This run uses the IHP SG13G2 PDK with a modified .lib file. The gates' delay, capacitance and power values were changed, so the results differ from those of the original IHP SG13G2. The other PDK files (.lef, .gds, wire RC) are unchanged.

===== src/rtl/bcd_pkg.sv =====
`default_nettype none
// +----------------------------------------------------------------------+
// | Module   : bcd_pkg                                                   |
// | Brief    : Shared types and constants for the BCD conversion path:   |
// |            arbiter state encoding, digit codes, operand range and    |
// |            the four-digit result bundle.                             |
// | Revision : 1.0 - initial release                                     |
// +----------------------------------------------------------------------+
package bcd_pkg;

  // Arbiter states
  typedef enum logic [1:0] {
    ST_IDLE  = 2'd0,
    ST_START = 2'd1,
    ST_BUSY  = 2'd2
  } state_t;

  // Operand width accepted by the conversion engine
  localparam int OPERAND_W = 14;

  // Largest operand the engine can represent in four decimal digits
  localparam int MAX_VALUE = 9999;

  // Digit codes outside 0-9: blank drives a dark segment, err shows "E"
  localparam logic [3:0] BCD_BLANK = 4'hF;
  localparam logic [3:0] BCD_ERR   = 4'hE;

  // Four BCD digits, most significant first so the packed vector reads
  // {thousands, hundreds, tens, ones}
  typedef struct packed {
    logic [3:0] thousands;
    logic [3:0] hundreds;
    logic [3:0] tens;
    logic [3:0] ones;
  } bcd_digits_t;

  localparam bcd_digits_t DIGITS_BLANK = {4{BCD_BLANK}};
  localparam bcd_digits_t DIGITS_ERR   = {4{BCD_ERR}};

endpackage : bcd_pkg
`default_nettype wire


===== src/rtl/bcd_blank_mask.sv =====
`default_nettype none
// +----------------------------------------------------------------------+
// | Module   : bcd_blank_mask                                            |
// | Brief    : Replaces leading-zero digit positions with the blank      |
// |            code, based on the magnitude of the operand that produced |
// |            them. The engine may leave stale values in those          |
// |            positions, so the raw digits are never trusted there.     |
// |            The ones digit is always shown.                           |
// | Revision : 1.0 - initial release                                     |
// +----------------------------------------------------------------------+
module bcd_blank_mask
  import bcd_pkg::*;
(
  input  logic [OPERAND_W-1:0] operand,
  input  logic [15:0]          raw_digits,
  output logic [15:0]          blanked_digits
);

  bcd_digits_t w_digits;

  // Blank every position above the operand's most significant decimal digit
  always_comb begin
    w_digits = raw_digits;
    if (operand < 14'd10) begin
      w_digits.tens      = BCD_BLANK;
      w_digits.hundreds  = BCD_BLANK;
      w_digits.thousands = BCD_BLANK;
    end else if (operand < 14'd100) begin
      w_digits.hundreds  = BCD_BLANK;
      w_digits.thousands = BCD_BLANK;
    end else if (operand < 14'd1000) begin
      w_digits.thousands = BCD_BLANK;
    end
  end

  assign blanked_digits = w_digits;

endmodule : bcd_blank_mask
`default_nettype wire


===== src/rtl/bcd_conv_arbiter.sv =====
`default_nettype none
// +----------------------------------------------------------------------+
// | Module   : bcd_conv_arbiter                                          |
// | Brief    : Round-robin sharing of one 4-digit BCD conversion engine  |
// |            between two requesters. Handles the engine start/ready    |
// |            handshake, holds the operand for the whole job, rejects   |
// |            out-of-range operands, blanks leading digits and aborts   |
// |            jobs that exceed a watchdog limit. All outputs registered.|
// | Revision : 1.0 - initial release                                     |
// +----------------------------------------------------------------------+
module bcd_conv_arbiter
  import bcd_pkg::*;
#(
  parameter int TIMEOUT_CYC = 64,
  parameter int MAX_VALUE   = bcd_pkg::MAX_VALUE
) (
  input  logic                 clk,
  input  logic                 rst,
  input  logic                 req0,
  input  logic                 req1,
  input  logic [OPERAND_W-1:0] val0,
  input  logic [OPERAND_W-1:0] val1,
  output logic                 ack0,
  output logic                 ack1,
  output logic                 conv_start,
  output logic [OPERAND_W-1:0] conv_value,
  input  logic                 conv_ready,
  input  logic [3:0]           conv_a,
  input  logic [3:0]           conv_b,
  input  logic [3:0]           conv_c,
  input  logic [3:0]           conv_d,
  output logic [15:0]          res_digits,
  output logic                 res_valid,
  output logic                 res_id,
  output logic                 res_err
);

  localparam int WD_W = $clog2(TIMEOUT_CYC + 1);
  localparam logic [OPERAND_W-1:0] c_max_operand = OPERAND_W'(MAX_VALUE);
  // Abort on the cycle the count would reach TIMEOUT_CYC
  localparam logic [WD_W-1:0]      c_wd_last     = WD_W'(TIMEOUT_CYC - 1);

  // Registered state
  state_t                 r_state;
  logic                   r_last;      // requester served most recently
  logic                   r_job_id;    // requester owning the job in flight
  logic [WD_W-1:0]        r_wdog;
  logic                   r_ack0;
  logic                   r_ack1;
  logic                   r_conv_start;
  logic [OPERAND_W-1:0]   r_conv_value;
  bcd_digits_t            r_res_digits;
  logic                   r_res_valid;
  logic                   r_res_id;
  logic                   r_res_err;

  // Next-state values
  state_t                 w_nxt_state;
  logic                   w_nxt_last;
  logic                   w_nxt_job_id;
  logic [WD_W-1:0]        w_nxt_wdog;
  logic                   w_nxt_ack0;
  logic                   w_nxt_ack1;
  logic                   w_nxt_conv_start;
  logic [OPERAND_W-1:0]   w_nxt_conv_value;
  bcd_digits_t            w_nxt_res_digits;
  logic                   w_nxt_res_valid;
  logic                   w_nxt_res_id;
  logic                   w_nxt_res_err;

  // Arbitration helpers
  logic                   w_req_any;
  logic                   w_gnt_id;
  logic [OPERAND_W-1:0]   w_gnt_val;
  logic                   w_gnt_oor;
  logic [15:0]            w_raw_digits;
  logic [15:0]            w_blanked;

  // On a tie the requester not served last wins; otherwise the lone requester
  assign w_req_any    = req0 | req1;
  assign w_gnt_id     = (req0 & req1) ? ~r_last : req1;
  assign w_gnt_val    = w_gnt_id ? val1 : val0;
  assign w_gnt_oor    = (w_gnt_val > c_max_operand);
  assign w_raw_digits = {conv_d, conv_c, conv_b, conv_a};

  // Blanking keys off the latched operand, not the live requester value
  bcd_blank_mask u_blank_mask (
    .operand        (r_conv_value),
    .raw_digits     (w_raw_digits),
    .blanked_digits (w_blanked)
  );

  // Next-state and registered-output decode
  always_comb begin
    w_nxt_state      = r_state;
    w_nxt_last       = r_last;
    w_nxt_job_id     = r_job_id;
    w_nxt_wdog       = r_wdog;
    w_nxt_ack0       = 1'b0;
    w_nxt_ack1       = 1'b0;
    w_nxt_conv_start = 1'b0;
    w_nxt_conv_value = r_conv_value;
    w_nxt_res_digits = r_res_digits;
    w_nxt_res_valid  = 1'b0;
    w_nxt_res_id     = r_res_id;
    w_nxt_res_err    = r_res_err;

    case (r_state)
      ST_IDLE: begin
        if (w_req_any) begin
          if (w_gnt_oor) begin
            // Rejected without touching the engine, so conv_ready is irrelevant
            w_nxt_res_digits = DIGITS_ERR;
            w_nxt_res_err    = 1'b1;
            w_nxt_res_valid  = 1'b1;
            w_nxt_res_id     = w_gnt_id;
            w_nxt_ack0       = ~w_gnt_id;
            w_nxt_ack1       = w_gnt_id;
            w_nxt_last       = w_gnt_id;
          end else if (conv_ready) begin
            w_nxt_conv_value = w_gnt_val;
            w_nxt_conv_start = 1'b1;
            w_nxt_job_id     = w_gnt_id;
            w_nxt_state      = ST_START;
          end
        end
      end

      ST_START: begin
        w_nxt_wdog  = '0;
        w_nxt_state = ST_BUSY;
      end

      ST_BUSY: begin
        if (conv_ready) begin
          w_nxt_res_digits = w_blanked;
          w_nxt_res_err    = 1'b0;
          w_nxt_res_valid  = 1'b1;
          w_nxt_res_id     = r_job_id;
          w_nxt_ack0       = ~r_job_id;
          w_nxt_ack1       = r_job_id;
          w_nxt_last       = r_job_id;
          w_nxt_state      = ST_IDLE;
        end else if (r_wdog == c_wd_last) begin
          w_nxt_res_digits = DIGITS_ERR;
          w_nxt_res_err    = 1'b1;
          w_nxt_res_valid  = 1'b1;
          w_nxt_res_id     = r_job_id;
          w_nxt_ack0       = ~r_job_id;
          w_nxt_ack1       = r_job_id;
          w_nxt_last       = r_job_id;
          w_nxt_state      = ST_IDLE;
        end else begin
          w_nxt_wdog = r_wdog + 1'b1;
        end
      end

      default: begin
        w_nxt_state = ST_IDLE;
      end
    endcase
  end

  // State and output registers; reset aborts any job with no ack
  always_ff @(posedge clk or posedge rst) begin
    if (rst) begin
      r_state      <= ST_IDLE;
      r_last       <= 1'b1;
      r_job_id     <= 1'b0;
      r_wdog       <= '0;
      r_ack0       <= 1'b0;
      r_ack1       <= 1'b0;
      r_conv_start <= 1'b0;
      r_conv_value <= '0;
      r_res_digits <= DIGITS_BLANK;
      r_res_valid  <= 1'b0;
      r_res_id     <= 1'b0;
      r_res_err    <= 1'b0;
    end else begin
      r_state      <= w_nxt_state;
      r_last       <= w_nxt_last;
      r_job_id     <= w_nxt_job_id;
      r_wdog       <= w_nxt_wdog;
      r_ack0       <= w_nxt_ack0;
      r_ack1       <= w_nxt_ack1;
      r_conv_start <= w_nxt_conv_start;
      r_conv_value <= w_nxt_conv_value;
      r_res_digits <= w_nxt_res_digits;
      r_res_valid  <= w_nxt_res_valid;
      r_res_id     <= w_nxt_res_id;
      r_res_err    <= w_nxt_res_err;
    end
  end

  assign ack0       = r_ack0;
  assign ack1       = r_ack1;
  assign conv_start = r_conv_start;
  assign conv_value = r_conv_value;
  assign res_digits = r_res_digits;
  assign res_valid  = r_res_valid;
  assign res_id     = r_res_id;
  assign res_err    = r_res_err;

endmodule : bcd_conv_arbiter
`default_nettype wire

===== config.mk =====
export PLATFORM = ihp-sg13g2
export DESIGN_NAME = bcd_conv_arbiter
export DESIGN_NICKNAME = d
export VERILOG_FILES = /design/src/rtl/bcd_pkg.sv /design/src/rtl/bcd_blank_mask.sv /design/src/rtl/bcd_conv_arbiter.sv
export SDC_FILE = /design/constraint.sdc
export NUM_CORES = 1
export LEC_CHECK = 0
export BUFFER_PORTS_ARGS = -buffer_cell sg13g2_buf_2
export CAP_MARGIN = 20
export CORE_AREA = 22 22 118 159
export CTS_CLUSTER_SIZE = 4
export DETAILED_ROUTE_END_ITERATION = 6
export DIE_AREA = 0 0 140 181
export HOLD_SLACK_MARGIN = 0.06
export LIB_FILES = /design/modified/sg13g2_stdcell_typ_1p20V_25C.lib
export PLACE_DENSITY = 0.58
export SLEW_MARGIN = 20
export SYNTH_ARGS = -nofsm -noshare
export SYNTH_HDL_FRONTEND = slang
export SYNTH_HIERARCHICAL = 1
export SYNTH_SLANG_ARGS = --single-unit

===== constraint.sdc =====
create_clock -name clk -period 5 [get_ports clk]
set_input_delay 1 -clock clk [delete_from_list [all_inputs] [get_ports clk]]
set_output_delay 1 -clock clk [all_outputs]
set_load 0.01 [all_outputs]

===== ihp-sg13g2_excerpts/config.mk =====
# Excerpt of ihp-sg13g2/config.mk
# The design's config.mk overrides what is set with ?=.
export DONT_USE_CELLS += \
sg13g2_lgcp_1 \
sg13g2_sighold \
sg13g2_slgcp_1 \
sg13g2_dfrbp_2
export CORE_MARGIN ?= 17.5
export PLACE_DENSITY ?= 0.65
export MIN_ROUTING_LAYER    ?= Metal2
export MAX_ROUTING_LAYER    ?= Metal5

===== ihp-sg13g2_excerpts/tech.lef =====
# Excerpt of ihp-sg13g2/lef/sg13g2_tech.lef
LAYER Metal2
  TYPE ROUTING ;
  DIRECTION VERTICAL ;
  PITCH 0.48 ;
  WIDTH 0.20 ;
END Metal2
LAYER Metal3
  TYPE ROUTING ;
  DIRECTION HORIZONTAL ;
  PITCH 0.42 ;
  WIDTH 0.20 ;
END Metal3
LAYER Metal4
  TYPE ROUTING ;
  DIRECTION VERTICAL ;
  PITCH 0.48 ;
  WIDTH 0.20 ;
END Metal4
LAYER Metal5
  TYPE ROUTING ;
  DIRECTION HORIZONTAL ;
  PITCH 0.42 ;
  WIDTH 0.20 ;
END Metal5
# Excerpt of ihp-sg13g2/lef/sg13g2_stdcell.lef
SITE CoreSite
  CLASS CORE ;
  SIZE 0.48 BY 3.78 ;
END CoreSite

===== ihp-sg13g2_excerpts/setRC.tcl =====
# Excerpt of ihp-sg13g2/setRC.tcl
# Resistance in kohm and capacitance in pF, per um of wire. Final timing uses extracted values instead.
set_layer_rc -layer Metal2 -resistance 2.53519E-03 -capacitance 1.69121E-04
set_layer_rc -layer Metal3 -resistance 1.54329E-03 -capacitance 1.82832E-04
set_layer_rc -layer Metal4 -resistance 6.31424E-04 -capacitance 1.66454E-04
set_layer_rc -layer Metal5 -resistance 6.84051E-04 -capacitance 8.57431E-05
set_wire_rc -signal -resistance 2.07259E-03 -capacitance 1.73072E-04
set_wire_rc -clock -resistance 2.48603E-03 -capacitance 1.44812E-04

===== ihp-sg13g2_excerpts/modified/cells.lib =====
/* Modified .lib (not the original IHP SG13G2 values) */
/* An excerpt, not the whole library; the values are the modified ones that the flow read. It holds,
   for a selection of cell families, the type with the most total area after synthesis of the first
   run. It also covers part of the worst setup path after synthesis of the first run. Some of that
   path's arcs have their delay table, with only the index points near the path's slews and loads.
   Where several tables fit an arc's edges, the slowest sets its delay; tables that set no delay on
   this path are left out. The other tables are samples, cut to their first index points. Everything
   else is left out. */
/* /design/modified/sg13g2_stdcell_typ_1p20V_25C.lib (modified) */
library (sg13g2_stdcell_typ_1p20V_25C) {
  delay_model : table_lookup;
  capacitive_load_unit (1,pf);
  leakage_power_unit : "1pW";
  time_unit : "1ns";
  voltage_unit : "1V";
  nom_voltage : 1.2;
  power_lut_template (POWER_7x7ds1) {
    variable_1 : input_transition_time;
    variable_2 : total_output_net_capacitance;
  }
  lu_table_template (TIMING_DELAY_7x7ds1) {
    variable_1 : input_net_transition;
    variable_2 : total_output_net_capacitance;
  }
  power_lut_template (passive_POWER_7x1ds1) {
    variable_1 : input_transition_time;
  }
  cell (sg13g2_a21o_1) {
    area : 12.7008;
    cell_leakage_power : 101.309;
    pin (X) {
      direction : "output";
      function : "((A1*A2)+B1)";
    }
    pin (A1) {
      direction : "input";
      capacitance : 0.00233712;
      rise_capacitance : 0.00233058;
      fall_capacitance : 0.00234366;
    }
    pin (A2) {
      direction : "input";
      capacitance : 0.00241431;
      rise_capacitance : 0.0024522;
      fall_capacitance : 0.00237642;
    }
    pin (B1) {
      direction : "input";
      capacitance : 0.0022632;
      rise_capacitance : 0.00231853;
      fall_capacitance : 0.00220789;
    }
  }
  cell (sg13g2_a21oi_2) {
    area : 14.5152;
    pin (Y) {
      direction : "output";
      function : "!((A1*A2)+B1)";
      timing () {
        related_pin : "A2";
        timing_sense : negative_unate;
        timing_type : combinational;
        cell_rise (TIMING_DELAY_7x7ds1) {
          index_1 ("0.0186, 0.0966");
          index_2 ("0.001, 0.0468, 0.078");
          values ( \
            "0.0499755, 0.182009, 0.270532", \
            "0.0769776, 0.214479, 0.303127" \
          );
        }
      }
    }
    pin (A1) {
      direction : "input";
      capacitance : 0.00499921;
      rise_capacitance : 0.00495197;
      fall_capacitance : 0.00504645;
    }
    pin (A2) {
      direction : "input";
      capacitance : 0.00522904;
      rise_capacitance : 0.00530737;
      fall_capacitance : 0.00515071;
    }
    pin (B1) {
      direction : "input";
      capacitance : 0.00485049;
      rise_capacitance : 0.00497222;
      fall_capacitance : 0.00472876;
    }
  }
  cell (sg13g2_and2_1) {
    area : 9.072;
    cell_leakage_power : 163.756;
    pin (X) {
      direction : "output";
      function : "(A*B)";
      timing () {
        related_pin : "A";
        timing_sense : positive_unate;
        timing_type : combinational;
        cell_rise (TIMING_DELAY_7x7ds1) {
          index_1 ("0.0186, 0.0966, 0.174");
          index_2 ("0.001, 0.0234");
          values ( \
            "0.100109, 0.203974", \
            "0.148716, 0.25405", \
            "0.180613, 0.287194" \
          );
        }
      }
    }
    pin (A) {
      direction : "input";
      capacitance : 0.00287309;
      rise_capacitance : 0.00287514;
      fall_capacitance : 0.00287104;
    }
    pin (B) {
      direction : "input";
      capacitance : 0.00286582;
      rise_capacitance : 0.00292613;
      fall_capacitance : 0.0028055;
    }
  }
  cell (sg13g2_buf_1) {
    area : 7.2576;
    cell_leakage_power : 135.69;
    pin (X) {
      direction : "output";
      function : "A";
    }
    pin (A) {
      direction : "input";
      capacitance : 0.00233129;
      rise_capacitance : 0.00236151;
      fall_capacitance : 0.00230107;
    }
  }
  cell (sg13g2_buf_8) {
    area : 23.5872;
    pin (X) {
      direction : "output";
      function : "A";
      timing () {
        related_pin : "A";
        timing_sense : positive_unate;
        timing_type : combinational;
        cell_rise (TIMING_DELAY_7x7ds1) {
          index_1 ("0.0186, 0.0966, 0.174");
          index_2 ("0.001, 0.1872");
          values ( \
            "0.0620161, 0.142869", \
            "0.103983, 0.186141", \
            "0.131286, 0.215624" \
          );
        }
      }
    }
    pin (A) {
      direction : "input";
      capacitance : 0.00882275;
      rise_capacitance : 0.00897012;
      fall_capacitance : 0.0086754;
    }
  }
  cell (sg13g2_dfrbpq_1) {
    area : 48.9888;
    cell_leakage_power : 658.566;
    pin (Q) {
      direction : "output";
      function : "IQ";
      timing () {
        related_pin : "CLK";
        timing_sense : non_unate;
        timing_type : rising_edge;
        cell_rise (TIMING_DELAY_7x7ds1) {
          index_1 ("0.0186, 0.0966, 0.174");
          index_2 ("0.001, 0.0234, 0.039");
          values ( \
            "0.236031, 0.33455, 0.399957", \
            "0.292763, 0.39215, 0.457732", \
            "0.331524, 0.430727, 0.496293" \
          );
        }
      }
    }
    pin (CLK) {
      direction : "input";
      capacitance : 0.00301895;
      rise_capacitance : 0.00323659;
      fall_capacitance : 0.00276504;
      internal_power () {
        rise_power (passive_POWER_7x1ds1) {
          index_1 ("0.0186, 0.0966, 0.174");
          values ( \
            "0.0108259, 0.0104473, 0.0104732" \
          );
        }
      }
    }
    pin (D) {
      direction : "input";
      capacitance : 0.00154739;
      rise_capacitance : 0.00153639;
      fall_capacitance : 0.00155839;
    }
    pin (RESET_B) {
      direction : "input";
      capacitance : 0.00554446;
      rise_capacitance : 0.00555528;
      fall_capacitance : 0.00553543;
    }
    ff (IQ,IQN) {
      clear : "RESET_B'";
      clocked_on : "CLK";
      next_state : "D";
    }
  }
  cell (sg13g2_inv_1) {
    area : 5.4432;
    cell_leakage_power : 51.0326;
    pin (Y) {
      direction : "output";
      function : "!(A)";
      timing () {
        related_pin : "A";
        timing_sense : negative_unate;
        timing_type : combinational;
        cell_rise (TIMING_DELAY_7x7ds1) {
          index_1 ("0.0186, 0.0966, 0.174");
          index_2 ("0.001, 0.0234");
          values ( \
            "0.0277623, 0.114611", \
            "0.0537751, 0.171962", \
            "0.0667701, 0.217391" \
          );
        }
      }
      internal_power () {
        related_pin : "A";
        rise_power (POWER_7x7ds1) {
          index_1 ("0.0186, 0.0966");
          index_2 ("0.001, 0.0234");
          values ( \
            "0.00126025, 0.0016206", \
            "0.00125987, 0.00142001" \
          );
        }
      }
    }
    pin (A) {
      direction : "input";
      capacitance : 0.00217926;
      rise_capacitance : 0.00221859;
      fall_capacitance : 0.00213994;
    }
  }
  cell (sg13g2_mux2_1) {
    area : 18.144;
    cell_leakage_power : 206.925;
    pin (X) {
      direction : "output";
      function : "(!S*A0)+(S*A1)";
      timing () {
        related_pin : "S";
        timing_sense : negative_unate;
        timing_type : combinational;
        when : "(A0 * !A1)";
        cell_fall (TIMING_DELAY_7x7ds1) {
          index_1 ("0.0186, 0.0966, 0.174, 0.3294");
          index_2 ("0.001, 0.0234, 0.039");
          values ( \
            "0.148309, 0.219012, 0.257668", \
            "0.184031, 0.254657, 0.293443", \
            "0.206795, 0.277294, 0.31624", \
            "0.239447, 0.310046, 0.348885" \
          );
        }
      }
      internal_power () {
        related_pin : "S";
        rise_power (POWER_7x7ds1) {
          index_1 ("0.0186, 0.0966, 0.174");
          index_2 ("0.001, 0.0234");
          values ( \
            "0.00771525, 0.00803876", \
            "0.00763762, 0.00794472", \
            "0.0076111, 0.00785802" \
          );
        }
      }
    }
    pin (A0) {
      direction : "input";
      capacitance : 0.00239127;
      rise_capacitance : 0.00242779;
      fall_capacitance : 0.00235475;
    }
    pin (A1) {
      direction : "input";
      capacitance : 0.00248076;
      rise_capacitance : 0.00251713;
      fall_capacitance : 0.0024444;
    }
    pin (S) {
      direction : "input";
      capacitance : 0.00434327;
      rise_capacitance : 0.00438307;
      fall_capacitance : 0.00430347;
    }
  }
  cell (sg13g2_nand2b_1) {
    area : 9.072;
    cell_leakage_power : 81.0293;
    pin (Y) {
      direction : "output";
      function : "!(!A_N*B)";
      timing () {
        related_pin : "A_N";
        timing_sense : positive_unate;
        timing_type : combinational;
        cell_rise (TIMING_DELAY_7x7ds1) {
          index_1 ("0.0186, 0.0966, 0.174");
          index_2 ("0.001, 0.0234, 0.039");
          values ( \
            "0.0625079, 0.141076, 0.193301", \
            "0.102529, 0.181782, 0.234232", \
            "0.12777, 0.207748, 0.260114" \
          );
        }
      }
    }
    pin (A_N) {
      direction : "input";
      capacitance : 0.00177132;
      rise_capacitance : 0.00179496;
      fall_capacitance : 0.00174769;
    }
    pin (B) {
      direction : "input";
      capacitance : 0.00239004;
      rise_capacitance : 0.00248353;
      fall_capacitance : 0.00229656;
    }
  }
  cell (sg13g2_nor2_1) {
    area : 7.2576;
    cell_leakage_power : 88.7281;
    pin (Y) {
      direction : "output";
      function : "!(A+B)";
    }
    pin (A) {
      direction : "input";
      capacitance : 0.00252376;
      rise_capacitance : 0.00250011;
      fall_capacitance : 0.00254742;
    }
    pin (B) {
      direction : "input";
      capacitance : 0.00242282;
      rise_capacitance : 0.002484;
      fall_capacitance : 0.00236163;
    }
  }
  cell (sg13g2_nor2_2) {
    area : 10.8864;
    pin (Y) {
      direction : "output";
      function : "!(A+B)";
      timing () {
        related_pin : "B";
        timing_sense : negative_unate;
        timing_type : combinational;
        cell_rise (TIMING_DELAY_7x7ds1) {
          index_1 ("0.0186, 0.0966");
          index_2 ("0.001, 0.0234, 0.039, 0.0648");
          values ( \
            "0.0531141, 0.169832, 0.247907, 0.375791", \
            "0.0882102, 0.227844, 0.307672, 0.436452" \
          );
        }
      }
    }
    pin (A) {
      direction : "input";
      capacitance : 0.00481676;
      rise_capacitance : 0.00477881;
      fall_capacitance : 0.0048547;
    }
    pin (B) {
      direction : "input";
      capacitance : 0.00465159;
      rise_capacitance : 0.00477343;
      fall_capacitance : 0.00452973;
    }
  }
  cell (sg13g2_nor2b_2) {
    area : 12.7008;
    pin (Y) {
      direction : "output";
      function : "!(A+!B_N)";
      timing () {
        related_pin : "B_N";
        timing_sense : positive_unate;
        timing_type : combinational;
        cell_fall (TIMING_DELAY_7x7ds1) {
          index_1 ("0.0186, 0.0966");
          index_2 ("0.001, 0.0468");
          values ( \
            "0.119785, 0.221919", \
            "0.182696, 0.286625" \
          );
        }
      }
    }
    pin (A) {
      direction : "input";
      capacitance : 0.00470747;
      rise_capacitance : 0.00483722;
      fall_capacitance : 0.00457772;
    }
    pin (B_N) {
      direction : "input";
      capacitance : 0.00222479;
      rise_capacitance : 0.00226177;
      fall_capacitance : 0.00218781;
    }
  }
  cell (sg13g2_o21ai_1) {
    area : 9.072;
    cell_leakage_power : 107.644;
    pin (Y) {
      direction : "output";
      function : "!((A1+A2)*B1)";
      timing () {
        related_pin : "A1";
        timing_sense : negative_unate;
        timing_type : combinational;
        cell_rise (TIMING_DELAY_7x7ds1) {
          index_1 ("0.0186, 0.0966");
          index_2 ("0.001, 0.0234, 0.039");
          values ( \
            "0.107615, 0.360039, 0.532884", \
            "0.153511, 0.412212, 0.585512" \
          );
        }
      }
    }
    pin (A1) {
      direction : "input";
      capacitance : 0.00374242;
      rise_capacitance : 0.00384524;
      fall_capacitance : 0.0036396;
    }
    pin (A2) {
      direction : "input";
      capacitance : 0.00370807;
      rise_capacitance : 0.00391557;
      fall_capacitance : 0.00350056;
    }
    pin (B1) {
      direction : "input";
      capacitance : 0.00356269;
      rise_capacitance : 0.00366258;
      fall_capacitance : 0.0034628;
    }
  }
  cell (sg13g2_or4_1) {
    area : 14.5152;
    cell_leakage_power : 96.805;
    pin (X) {
      direction : "output";
      function : "(A+B+C+D)";
      timing () {
        related_pin : "A";
        timing_sense : positive_unate;
        timing_type : combinational;
        cell_rise (TIMING_DELAY_7x7ds1) {
          index_1 ("0.0186, 0.0966");
          index_2 ("0.001, 0.0234");
          values ( \
            "0.104027, 0.211274", \
            "0.17037, 0.277382" \
          );
        }
      }
    }
    pin (A) {
      direction : "input";
      capacitance : 0.00292427;
      rise_capacitance : 0.00293915;
      fall_capacitance : 0.00290939;
    }
    pin (B) {
      direction : "input";
      capacitance : 0.00282178;
      rise_capacitance : 0.00286144;
      fall_capacitance : 0.00278213;
    }
    pin (C) {
      direction : "input";
      capacitance : 0.00278476;
      rise_capacitance : 0.00284237;
      fall_capacitance : 0.00272716;
    }
    pin (D) {
      direction : "input";
      capacitance : 0.00269199;
      rise_capacitance : 0.00280982;
      fall_capacitance : 0.00257415;
    }
  }
  cell (sg13g2_xor2_1) {
    area : 14.5152;
    cell_leakage_power : 164.487;
    pin (X) {
      direction : "output";
      function : "(A^B)";
      timing () {
        related_pin : "A";
        timing_sense : non_unate;
        timing_type : combinational;
        cell_rise (TIMING_DELAY_7x7ds1) {
          index_1 ("0.0186, 0.0966");
          index_2 ("0.001, 0.0234");
          values ( \
            "0.0516791, 0.167787", \
            "0.0768588, 0.196915" \
          );
        }
      }
    }
    pin (A) {
      direction : "input";
      capacitance : 0.00517074;
      rise_capacitance : 0.00523229;
      fall_capacitance : 0.00510919;
    }
    pin (B) {
      direction : "input";
      capacitance : 0.00462205;
      rise_capacitance : 0.00469509;
      fall_capacitance : 0.00454901;
    }
  }
}

Results with the modified .lib:
* The excerpt's cells in the synthesized netlist of the first run
** Instances and area
- dfrbpq_1 :: number 47, area of all instances 2302.5 um^2
- mux2_1 :: number 35, area of all instances 635.0 um^2
- inv_1 :: number 34, area of all instances 185.1 um^2
- a21o_1 :: number 14, area of all instances 177.8 um^2
- o21ai_1 :: number 19, area of all instances 172.4 um^2
- nor2_1 :: number 20, area of all instances 145.2 um^2
- nand2b_1 :: number 6, area of all instances 54.4 um^2
- buf_1 :: number 6, area of all instances 43.5 um^2
- or4_1 :: number 2, area of all instances 29.0 um^2
- and2_1 :: number 3, area of all instances 27.2 um^2
- nor2b_2 :: number 2, area of all instances 25.4 um^2
- buf_8 :: number 1, area of all instances 23.6 um^2
- nor2_2 :: number 2, area of all instances 21.8 um^2
- a21oi_2 :: number 1, area of all instances 14.5 um^2
- xor2_1 :: number 1, area of all instances 14.5 um^2
- types not in the excerpt (19) :: number 50, area of all instances 518.8 um^2
- all cells :: number 243, area of all instances 4390.7 um^2

* Cell delays on the worst setup path before layout of the first run
No wires, ideal clock.
** Start of the path
- Path kind :: input port to flip-flop
- Arrival at the input port :: 1.0000 ns
** Arc by arc
- nor2b_2 :: timing arc B_N to Y, edges fall to fall, input transition 0.0000 ns, load capacitance 0.0103 pF, cell delay 0.1254 ns
- nor2_2 :: timing arc B to Y, edges fall to rise, input transition 0.0630 ns, load capacitance 0.0267 pF, cell delay 0.2196 ns
- mux2_1 :: timing arc S to X, edges rise to fall, input transition 0.2221 ns, load capacitance 0.0101 pF, cell delay 0.2455 ns
- a21oi_2 :: timing arc A2 to Y, edges fall to rise, input transition 0.0586 ns, load capacitance 0.0309 pF, cell delay 0.1518 ns
- buf_8 :: timing arc A to X, edges rise to rise, input transition 0.1540 ns, load capacitance 0.0410 pF, cell delay 0.1422 ns
- mux2_1 :: timing arc S to X, edges rise to fall, input transition 0.0438 ns, load capacitance 0.0016 pF, cell delay 0.1616 ns
** End of the path
- Data arrival time :: 2.0463 ns
- Required time :: 4.8140 ns
- Setup slack :: 2.7677 ns

Results with the modified .lib:
==> metrics.md, run 1 <==
| Metric | Value |
|---|---|
| Result of the run | finished, final reports clean |
| Startpoint kind of the worst setup timing path | input pin |
| Post-synthesis cell type with the largest combined area | dfrbpq_1 |
| Switching power summed over all nets | roughly 0.0003 W |
| Number of levels the H-tree was split into | 3 |
| Data required time at the worst endpoint | 5.08 ns |
| Leakage | between 400 and 500 nW |
| Cell with the largest stage delay on the worst path | or4_1 |
| Synthesized-area fraction occupied by xor and xnor cells | 0.003306 |
| Class of the tightest hold or removal check | flop to flop |
| Initial antenna violation count | 0 |
| Ant. Diodes | 0 |
| Endpoint class of the critical path | flop |
| Power share of the sequential group | 0.622 |
| Leftover overflow at the end of global routing | 0 |
| Crit Path Category | input pin to flop |
| Clk slew on worst S/H paths | 0.05 ns |
| Clock latency reported for the late side of the worst-skew pair | roughly 0.26 ns |
| Number of max-slew violations in the final report | 0 |
| Count of max-cap constraint violations | 0 |
| Ordered list of cells on the worst path | buf_2 -> or4_1 -> a221oi_1 -> a21o_1 -> a21o_1 -> buf_1 -> buf_1 -> buf_1 -> a21o_1 |
| Placed wire-length estimate | 8140 µm |
| FILL cells | between 800 and 900 |
| Synthesis Warnings | 4 |
| Post-synth design cell area | around 0.0044 mm² |
| Total GRT Usage | 0.05412 |
| Post-detailed-route count of antenna-violating nets | 0 |
| I/O pins | 85 |
| Post-placement setup slack | between 2 and 2.5 ns |
| Placed inst area | a little over 0.005 mm² |
| Sum of negative setup slack | 0 ns |
| Share of synthesized area spent on multiplexers | 0.1446 |
| Worst IR drop on VDD | around 1.2 mV |
| Arrival time of the worst setup path | roughly 2.6 ns |
| GPL Wtd Cong | 0.5700 |
| Number of buffers and inverters on the critical path | 4 |
| Part of the total power dissipated in the clock network | 0.127 |
| Max-slew headroom | 0.8345 |
| Final count of negative-setup-slack endpoints | 0 |
| Worst-case register-to-register setup slack | 2.99 ns |
| Yosys reg bits | 47 |
| Hold-fix buffer count after cts | 0 |
| Count of buffers from port buffering | 84 |
| Fraction of synthesized cell area taken by the top area cell type | 0.5244 |
| Synthesized-area fraction occupied by and/or/nand/nor cells | 0.1479 |
| CTS tree | done |
| Number of CTS-inserted buffers | 9 |
| Starting DRC count in detailed routing | 58 |
| DR vias/cell | approximately 5.6 |
| Internal Power | 0.0008950 W |
| Share of total power in combinational logic | 0.251 |
| Final Hold Fails | 0 |
| Critical Path Max Stage Delay | roughly 0.36 ns |
| Area of the die | around 0.025 mm² |
| Post-synthesis average cell area | approximately 18 µm² |
| Buffer levels on the longest clock path | 2 |
| Routed wire per std cell | about 28 µm |
| Main combinational cell family by area after synthesis | simple AND/OR/NAND/NOR gates |
| Max Clock Skew | between 0.004 and 0.005 ns |
| Via count of the first global-routing pass | 2,083 |
| Share of synthesized area occupied by flip-flops and latches | 0.5244 |
| Layout cell share with drive strength beyond 1 | 0.3029 |
| Rows | 36 |
| TritonRoute pass-1 iters | 4 |
| Maximum number of pins on one net before global-route repair | 9 |
| Transition time of the tightest slew-check pin | approximately 0.41 ns |
| Share of the clock period used by the worst path | 0.5003 |
| Tap cells | 0 |
| Switching power as a share of total power | 0.2459 |
| Synth Net Count | between 200 and 300 |
| Area fraction in compound gates after synthesis | 0.1128 |
| Final Critical Period | between 2 and 3 ns |
| Height of the die | between 150 and 200 µm |
| Pwr/cell area | approximately 220 mW/mm² |
| Starting utilization of the core area | 0.3378 |
| Number of resized instances in the post-cts repair step | 0 |
| Family with the most delay on the worst path | buffers and inverters |
| Max-fanout violation count | 0 |
| Least setup slack across all paths after layout | 2.499 ns |
| Clk sinks | 47 |
| # DRC | 0 |
| Fmax | ~0.4 GHz |
| Area of the core region | 0.01300 mm² |
| Net count, final | between 300 and 400 |
| Syn Inst Count | ~240 |
| Detailed Route WL | roughly 9700 µm |
| Area overhead of the layout relative to synthesis | 20.37% |
| Peak fanout along the critical path | 8 |
| Root Buffer Master | buf_4 |
| Post CTS Setup Buffer Count | 0 |
| Unrepaired setup endpoints after global routing | false |
| Vias after detailed routing | 1,903 |
| DIE WIDTH | ~140 µm |
| Area of all placed cells without fillers | ~0.0053 mm² |
| Wire length of the first global-routing pass | about 15,000 µm |
| Top cells by area, synth | dfrbpq_1 (52%), mux2_1 (14%), inv_1 (4.2%), a21o_1 (4.0%), o21ai_1 (3.9%) |
| Number of distinct library cells after synthesis | 34 |
path summary, 6_finish.rpt:
check / cells past startpoint / endpoint / startpoint
min in group asynchronous: 2 / res_digits[15] / rst
max reg2reg: 8 / res_digits[11] / r_wdog[0]
max: 9 / res_digits[11] / val0[4]
max in group asynchronous: 4 / conv_value[6] / rst
min reg2reg: 2 / res_err / res_err
min: 2 / res_err / res_err
logic make-up after synthesis:
group / Yosys count
simple gates: 68
buf+inv: 45
flops: 47
mux: 35
compound gates: 47
xor+xnor: 1
synth_stat cells:
cell type and count:
buf_4 1, a22oi_1 4, a21oi_1 8, nor3_1 8
buf_2 3, mux2_1 35, dfrbpq_1 47, a21o_1 14
and4_1 1, buf_1 6, nor3_2 1, and2_1 3
o21ai_1 19, nand2_2 1, nor4_1 1, nand2b_1 6
nor2_1 20, inv_1 34, nand3b_1 1, nand2_1 4
nor2b_2 2, nor2_2 2, nand3_1 4, nand4_1 4
buf_8 1, or2_1 3, nor2b_1 1, xor2_1 1
a21oi_2 1, or4_1 2, a221oi_1 1, nor4_2 1
and3_1 2, or4_2 1
cell type report:
type	count	area [µm²]	share of cell area
sequential	47	2302	0.4356
timing repair buffer	98	863.7	0.1634
multi-input combinational	151	1794	0.3395
clock buffer	10	139.7	0.02643
inverter	34	185.1	0.03502
sequential cells by signal, summed over array words and instances (netlist names):
register and cells:
res_err 1, ack0 1, r_state 2, r_last 1, conv_start 1, r_job_id 1
conv_value 14, r_wdog 7, res_id 1, res_digits 16, ack1 1, res_valid 1
power groups by stage:
stage | Combinational [W] | Sequential, W | Clock (W)
floorplan | 0.000159 | 0.000744 | 0
global placement | 0.000304 | 0.000746 | 0
detailed placement | 0.000306 | 0.000747 | 0
CTS | 0.000307 | 0.000740 | 0.000155
global route | 0.000336 | 0.000752 | 0.000170
finish | 0.000298 | 0.000738 | 0.000151
placed cells by master, fill, tap and decap left out, types with 3 or more instances in the layout:
master,count
nor2_1,20
nand2b_1,6
o21ai_1,19
a22oi_1,4
nand3_1,4
or2_1,3
mux2_1,35
nand2_1,4
a21o_1,14
nand4_1,4
nor3_1,8
buf_1,14
and2_1,3
buf_4,9
inv_1,34
dfrbpq_1,47
a21oi_1,8
buf_2,85
worst register-to-register path, stage delays in order, from the launching register on:
cell and delay, ns:
dfrbpq_1 0.38, nand4_1 0.26, o21ai_1 0.23, nand4_1 0.18, a21o_1 0.15, buf_1 0.16, buf_1 0.17, buf_1 0.18
a21o_1 0.14
through the flow:
stage / utilization / power (W) / instances / hold slack [ns]
CTS: 0.4066 / 0.001202 / 340 / 0.4236
detailed placement: 0.3959 / 0.001053 / 330 / 0.4027
finish: 0.4066 / 0.001187 / 340 / 0.4182
global route: 0.4066 / 0.001258 / 340 / 0.4309
global placement: 0.3959 / 0.001050 / 330 / 0.4003
floorplan: - / 0.0009024 / 243 / 0.3886
routing by layer:
layer   track usage  vias up  wire length, µm
Metal1            -     1056                -
Metal2       0.1416      828             5359
Metal3      0.07951       19             4108
Metal4     0.002745        0              205
Metal5            0        -                0
No activity file was read; power rests on OpenSTA's default activity.
==> run 2, diff against run 1 <==
==> constraint.sdc (replaced) <==
create_clock -name clk -period 2.6 [get_ports clk]
set_input_delay 0.52 -clock clk [delete_from_list [all_inputs] [get_ports clk]]
set_output_delay 0.52 -clock clk [all_outputs]
set_load 0.01 [all_outputs]
Results with the modified .lib:
==> run 2 against run 1 <==
  * Total power increased by 94%
  * Flip-flop and latch count unchanged
  * Die area unchanged
  * Sequential share of layout area decreased by 0.25 points
  * Clock power increased by 95%
  * Critical path type is now flop to flop
  * Critical endpoint is now r_wdog[5]
  * Global-route usage increased by 0.28 points
  * Setup slack got worse by 1.9 ns
  * Final area increased by 0.58%
  * Clock skew about the same
==> metrics.md, run 2 (synthesis gave the netlist of run 1 again) <==
| Metric | Value |
|---|---|
| Starting utilization of the core area | 0.3378 |
| Placed inst area | about 0.0052 mm² |
| Arrival time of the worst setup path | about 2.1 ns |
| Worst R2R Start | r_state[1] |
| Final Critical Period | around 2.0 ns |
| Fmax | approximately 0.50 GHz |
| Depth of the most critical reg-to-reg path | 5 |
| Starting DRC count in detailed routing | between 60 and 70 |
| Area overhead of the layout relative to synthesis | 21.07% |
| Sum of negative setup slack | 0 ns |
| Endpoint class of the critical path | flop |
| Number of resized instances in the post-cts repair step | 0 |
| Height of the die | about 180 µm |
| # DRC | 0 |
| Crit Path Category | flop to flop |
| Placed wire-length estimate | roughly 8400 µm |
| Data required time at the worst endpoint | between 2 and 3 ns |
| Ant. Diodes | 0 |
| Source of the critical timing path | r_state[1] |
| Pwr/cell area | 433.8 mW/mm² |
| Layout cell share with drive strength beyond 1 | 0.3023 |
| Tap cells | 0 |
| Area of the core region | about 0.013 mm² |
| CTS tree | done |
| Post CTS Setup Buffer Count | 0 |
| Clk sinks | 47 |
| Leakage | ~430 nW |
| Final Hold Fails | 0 |
| Leading cell type in the layout, fill and taps excluded | buf_2 |
| Post-detailed-route count of antenna-violating nets | 0 |
| Number of CTS-inserted buffers | 9 |
| Max reg flops | 16 |
| Number of max-slew violations in the final report | 0 |
| Result of the run | finished, final reports clean |
| Worst hold slack across all endpoints | 0.4014 ns |
| Initial antenna violation count | 0 |
| DR vias/cell | 5.756 |
| TritonRoute pass-1 iters | 4 |
| Detailed Route WL | 10,200 µm |
| Max-fanout violation count | 0 |
| Worst IR drop on VDD | between 1 and 1.5 mV |
| Count of buffers from port buffering | 84 |
| Rows | 36 |
| DIE WIDTH | around 140 µm |
| I/O pins | 85 |
| Vias after detailed routing | around 2,000 |
| Unrepaired setup endpoints after global routing | false |
| Via count of the first global-routing pass | 2,100 |
| Clock latency reported for the late side of the worst-skew pair | 0.26 ns |
| Number of levels the H-tree was split into | 3 |
| Total GRT Usage | 0.05691 |
| Maximum number of pins on one net before global-route repair | 9 |
| Peak fanout along the critical path | 8 |
| Startpoint kind of the worst setup timing path | flop |
| Buffer levels on the longest clock path | 2 |
| Leading cell types in the layout, fill and taps excluded | buf_2 (86), dfrbpq_1 (47), mux2_1 (35) |
| Class of the tightest hold or removal check | input pin to flop |
| Area of all placed cells without fillers | 0.005316 mm² |
| Wire length of the first global-routing pass | around 15,000 µm |
| Routed wire per std cell | slightly below 30 µm |
| Startpoint of the lowest-slack hold path | conv_a[0] |
| Leftover overflow at the end of global routing | 0 |
| Count of max-cap constraint violations | 0 |
| Max-slew headroom | 0.8332 |
| Net count, final | roughly 400 |
| Final count of negative-setup-slack endpoints | 0 |
| Share of the clock period used by the worst path | 0.7644 |
| Root Buffer Master | buf_4 |
| Max Clock Skew | approximately 0.0045 ns |
| Area of the die | ~0.025 mm² |
| Cell depth of the worst hold path | 2 |
| Clk slew on worst S/H paths | roughly 0.050 ns |
| GPL Wtd Cong | 0.5724 |
| Transition time of the tightest slew-check pin | between 0.4 and 0.5 ns |
| Hold-fix buffer count after cts | 0 |
[run 2: cell types whose count changed in the layout (fill, tap and decap cells not counted), sizes merged]
cell	change
buf	+4
[run 2: where the power goes]
group	total (W)	internal, W	switching (W)
logic	0.000591	0.000290	0.000301
clock network	0.000294	0.000133	0.000160
registers	0.00142	0.00130	0.000121
[run 2: final timing paths]
path,end,slack [ns]
hold reg to reg,res_digits[13],0.42
setup reg to reg,r_wdog[5],0.61
min in group asynchronous,res_digits[14],0.71
max in group asynchronous,conv_value[11],1.28
setup / recovery,r_wdog[5],0.61
hold / removal,res_digits[0],0.40
[run 2: layout make-up]
class	count	area, µm²
Clock buffer	10	139.7
Sequential cell	47	2302
Timing Repair Buffer	102	894.5
Fill cell	845	7682
Multi-Input combinational cell	151	1794
Inverter	34	185.1
[run 2: critical path, cell delays in order, from the launching register on]
cell and delay, ns:
dfrbpq_1 0.41, nor2b_2 0.34, nand2b_1 0.27, o21ai_1 0.47, o21ai_1 0.17, mux2_1 0.16
[run 2: metrics by stage]
step / util / power, W / cells / setup slack [ns]
after floorplan: - / 0.001735 / 243 / 0.4413
after global placement: 0.3982 / 0.002029 / 334 / 0.5465
after detailed placement: 0.3982 / 0.002039 / 334 / 0.5126
after CTS: 0.4090 / 0.002334 / 344 / 0.6126
after global routing: 0.4090 / 0.002433 / 344 / 0.4404
final: 0.4090 / 0.002306 / 344 / 0.6125
[run 2: metal layers]
metal	wire length, µm	vias up	part of all wire	GRT usage
Metal5	0	-	0	0
Metal1	-	1065	-	-
Metal3	4292	22	0.42	0.08259
Metal2	5816	893	0.57	0.1532
Metal4	88	0	0.0086	0
==> run 3, diff against run 2 <==
--- a/config.mk
+++ b/config.mk
@@ -5,15 +5,16 @@
 export SDC_FILE = /design/constraint.sdc
 export NUM_CORES = 1
 export LEC_CHECK = 0
+export ABC_AREA = 1
 export BUFFER_PORTS_ARGS = -buffer_cell sg13g2_buf_2
 export CAP_MARGIN = 20
-export CORE_AREA = 22 22 118 159
+export CORE_AREA = 22 22 121 163
 export CTS_CLUSTER_SIZE = 4
 export DETAILED_ROUTE_END_ITERATION = 6
-export DIE_AREA = 0 0 140 181
+export DIE_AREA = 0 0 143 185
 export HOLD_SLACK_MARGIN = 0.06
 export LIB_FILES = /design/modified/sg13g2_stdcell_typ_1p20V_25C.lib
-export PLACE_DENSITY = 0.58
+export PLACE_DENSITY = 0.59
 export SLEW_MARGIN = 20
 export SYNTH_ARGS = -nofsm -noshare
 export SYNTH_HDL_FRONTEND = slang
==> constraint.sdc (replaced) <==
create_clock -name clk -period 1.6 [get_ports clk]
set_input_delay 0.32 -clock clk [delete_from_list [all_inputs] [get_ports clk]]
set_output_delay 0.32 -clock clk [all_outputs]
set_load 0.01 [all_outputs]
Results with the modified .lib:
==> run 3 against run 2 <==
  * The run now ends with negative setup slack unresolved
  * Clock power is 150% higher
  * Wire length is 0.35% higher
  * First-iteration DRC count is 27% higher
  * Register-to-register slack worse by 0.66 ns
  * Via count is 17% higher
  * Critical path depth is 8 higher
  * Critical path type unchanged
  * Highest routed layer unchanged
==> metrics.md, run 3 <==
| Metric | Value |
|---|---|
| Depth of the most critical reg-to-reg path | 13 |
| Capture point of the critical path | conv_value[5] |
| Wire length of the first global-routing pass | between 15,000 and 20,000 µm |
| Ys flop type | dfrbpq_1 |
| Area of the core region | approximately 0.014 mm² |
| Placed wire-length estimate | between 8000 and 9000 µm |
| Unrepaired setup endpoints after global routing | true |
| Synth Net Count | between 300 and 400 |
| Arrival time of the worst setup path | between 1.5 and 2 ns |
| Worst R2R Start | r_last |
| Starting utilization of the core area | 0.3386 |
| Detailed Route WL | between 10,000 and 15,000 µm |
| Cell with the largest stage delay on the worst path | dfrbpq_1 |
| # DRC | 0 |
| Post-synthesis cell type with the largest combined area | dfrbpq_1 |
| Transition time of the tightest slew-check pin | 0.2567 ns |
| FILL cells | approximately 900 |
| Cell types with the highest counts after synthesis | nand2_1 (98), inv_1 (51), dfrbpq_1 (47) |
| Pwr/cell area | between 700 and 800 mW/mm² |
| Leading cell types in the layout, fill and taps excluded | buf_2 (94), nand2_2 (81), nand2_1 (54) |
| Data required time at the worst endpoint | 1.63 ns |
| Finished Layout Cells | 475 |
| Post-detailed-route count of antenna-violating nets | 0 |
| Placed Cells incl. Taps | between 400 and 500 |
| Number of distinct library cells after synthesis | 24 |
| Clk sinks | 47 |
| Vias after detailed routing | 2,314 |
| Leakage | approximately 430 nW |
| Root Buffer Master | buf_8 |
| Most Frequent Cell on Critical Path | nand2_2 |
| Syn Inst Count | roughly 330 |
| Fmax | 0.6084 GHz |
| Max-fanout violation count | 0 |
| Tap cells | 0 |
| Clk slew on worst S/H paths | ~0.030 ns |
| GPL Wtd Cong | between 0.5 and 0.6 |
| Post-synth design cell area | between 0.004 and 0.005 mm² |
| Final Hold Fails | 0 |
| Number of levels the H-tree was split into | 3 |
| Crit Path Category | flop to flop |
| Worst IR drop on VDD | around 18 mV |
| Synthesis Warnings | 4 |
| Initial antenna violation count | 0 |
| Count of cell instances traversed by the critical path | 13 |
| Sum of negative setup slack | -0.8770 ns |
| Maximum number of pins on one net before global-route repair | 9 |
| Buffer levels on the longest clock path | 2 |
| Height of the die | 185 µm |
| Source of the critical timing path | r_last |
| Number of CTS-inserted buffers | 9 |
| Hold-fix buffer count after cts | 0 |
| Result of the run | finished with violations |
| Endpoint class of the critical path | flop |
| DR vias/cell | ~5 |
| Total GRT Usage | 0.05446 |
| Ant. Diodes | 0 |
| Max Clock Skew | 0.003121 ns |
| Share of the clock period used by the worst path | 1.027 |
| Net count, final | 525 |
| Worst-case register-to-register setup slack | -0.04 ns |
| Area overhead of the layout relative to synthesis | 36.38% |
| CTS tree | done |
| Leftover overflow at the end of global routing | 0 |
| Class of the tightest hold or removal check | input pin to flop |
| Startpoint kind of the worst setup timing path | flop |
| TritonRoute pass-1 iters | 4 |
| Count of max-cap constraint violations | 0 |
| Count leader, synth | nand2_1 |
| Max-slew headroom | 0.8976 |
| DIE WIDTH | about 140 µm |
| Ordered list of cells on the worst path | inv_2 -> a21oi_2 -> buf_8 -> nand2b_1 -> a21oi_2 -> nand2_2 -> nand2_2 -> nand2_2 -> a21oi_2 -> nand2_2 -> buf_8 -> nand2_2 -> nand2_2 |
| Final Critical Period | 1.644 ns |
| Number of buffers and inverters on the critical path | 3 |
| Count of buffers from port buffering | 84 |
| Post-synthesis average cell area | around 14 µm² |
| Final count of negative-setup-slack endpoints | 31 |
| Max reg flops | 16 |
| Routed wire per std cell | 21.54 µm |
| Critical R2R Capture | conv_value[5] |
| Share of synthesized area occupied by flip-flops and latches | 0.4917 |
| Family with the most delay on the worst path | simple AND/OR/NAND/NOR gates |
| Least setup slack across all paths after layout | -0.04366 ns |
| Leading cell type in the layout, fill and taps excluded | buf_2 |
| Rows | 37 |
| Peak fanout along the critical path | 8 |
| Number of max-slew violations in the final report | 0 |
| Clock latency reported for the late side of the worst-skew pair | around 0.20 ns |
| Layout cell share with drive strength beyond 1 | 0.4737 |
| Starting DRC count in detailed routing | 80 |
| Area of the die | between 0.02 and 0.03 mm² |
| Overall power after layout | roughly 0.0047 W |
| Yosys reg bits | 47 |
| Critical Path Max Stage Delay | about 0.28 ns |
| Fraction of synthesized cell area taken by the top area cell type | 0.4917 |
| Top cells by area, synth | dfrbpq_1 (49%), nand2_1 (15%), nand2_2 (8.6%), inv_1 (5.9%), nand3_1 (3.9%) |
| Violated checks | negative setup slack |
| Via count of the first global-routing pass | approximately 2,500 |
| I/O pins | 85 |
==> run 3: cell types whose count changed after synthesis, sizes merged, moves of 7 or more <==
cell and delta:
inv +23, nor2 -13, a21o -14, nand2 +130, mux2 -28, o21ai -17, nand3 +16, nor3 -9
a21oi +7, nand2b +13
==> run 3: cell type report <==
| class | count | area [µm²] | share of cell area |
|---|---|---|---|
| sequential | 47 | 2304 | 0.3608 |
| multi-input combinational | 215 | 2146 | 0.3361 |
| clock buffer | 10 | 221.4 | 0.03466 |
| timing repair buffer | 146 | 1366 | 0.2139 |
| inverter | 57 | 348.4 | 0.05455 |
==> run 3: cells by family after synthesis <==
family	Yosys count	share of synthesized area
DFF	47	0.4917
muxes	7	0.02712
and+or+nand+nor	189	0.3468
buffers and inverters	67	0.09376
AOI/OAI and AO/OA	19	0.04067
==> run 3: how the worst min path moves through the flow <==
stage | to | cells past startpoint | slack, ns | start
finish | res_digits[2] | 3 | 0.36 | conv_a[2]
global route | res_digits[3] | 3 | 0.35 | conv_a[3]
CTS | res_digits[2] | 3 | 0.35 | conv_a[2]
detailed placement | r_wdog[2] | 2 | 0.39 | r_wdog[2]
global placement | r_wdog[2] | 2 | 0.38 | r_wdog[2]
floorplan | r_wdog[2] | 2 | 0.37 | r_wdog[2]
==> run 3: report_power, final <==
part	switching, W	internal, W
combinational	0.000819	0.000740
sequential	0.000203	0.00221
clock	0.000302	0.000420
==> run 3: per-stage QoR <==
step / utilization / setup WS, ns / area, µm² / hold WS [ns]
2_1_floorplan: - / 0.02965 / 4685 / 0.3673
3_5_place_dp: 0.4156 / -0.2065 / 5748 / 0.3873
5_1_grt: 0.4618 / -0.1649 / 6387 / 0.3524
3_3_place_gp: 0.4156 / -0.1587 / 5748 / 0.3812
4_1_cts: 0.4487 / -0.05147 / 6205 / 0.3478
6_report: 0.4618 / -0.04366 / 6387 / 0.3576
==> run 3: metal layers <==
| layer | vias to the layer above | GRT usage | wire length, µm |
|---|---|---|---|
| Metal1 | 1325 | - | - |
| Metal2 | 967 | 0.1483 | 5860 |
| Metal3 | 22 | 0.07786 | 4246 |
| Metal4 | 0 | 0 | 126 |
| Metal5 | - | 0 | 0 |
==> run 3: worst register-to-register path, stage delays in order (launching register included) <==
cell and delay, ns:
dfrbpq_1 0.28, inv_2 0.07, a21oi_2 0.16, buf_8 0.14, nand2b_1 0.09, a21oi_2 0.08
nand2_2 0.07, nand2_2 0.05, nand2_2 0.07, a21oi_2 0.09, nand2_2 0.14, buf_8 0.14
nand2_2 0.04, nand2_2 0.05
==> run 3: timing repair <==
action / in CTS / in global routing
pin swaps: 7 / 15
resized for setup: 31 / 42
endpoints found under the hold margin: 0 / 0
setup endpoints to repair: 36 / 46
setup buffers: 16 / 9
gates cloned: 0 / 0
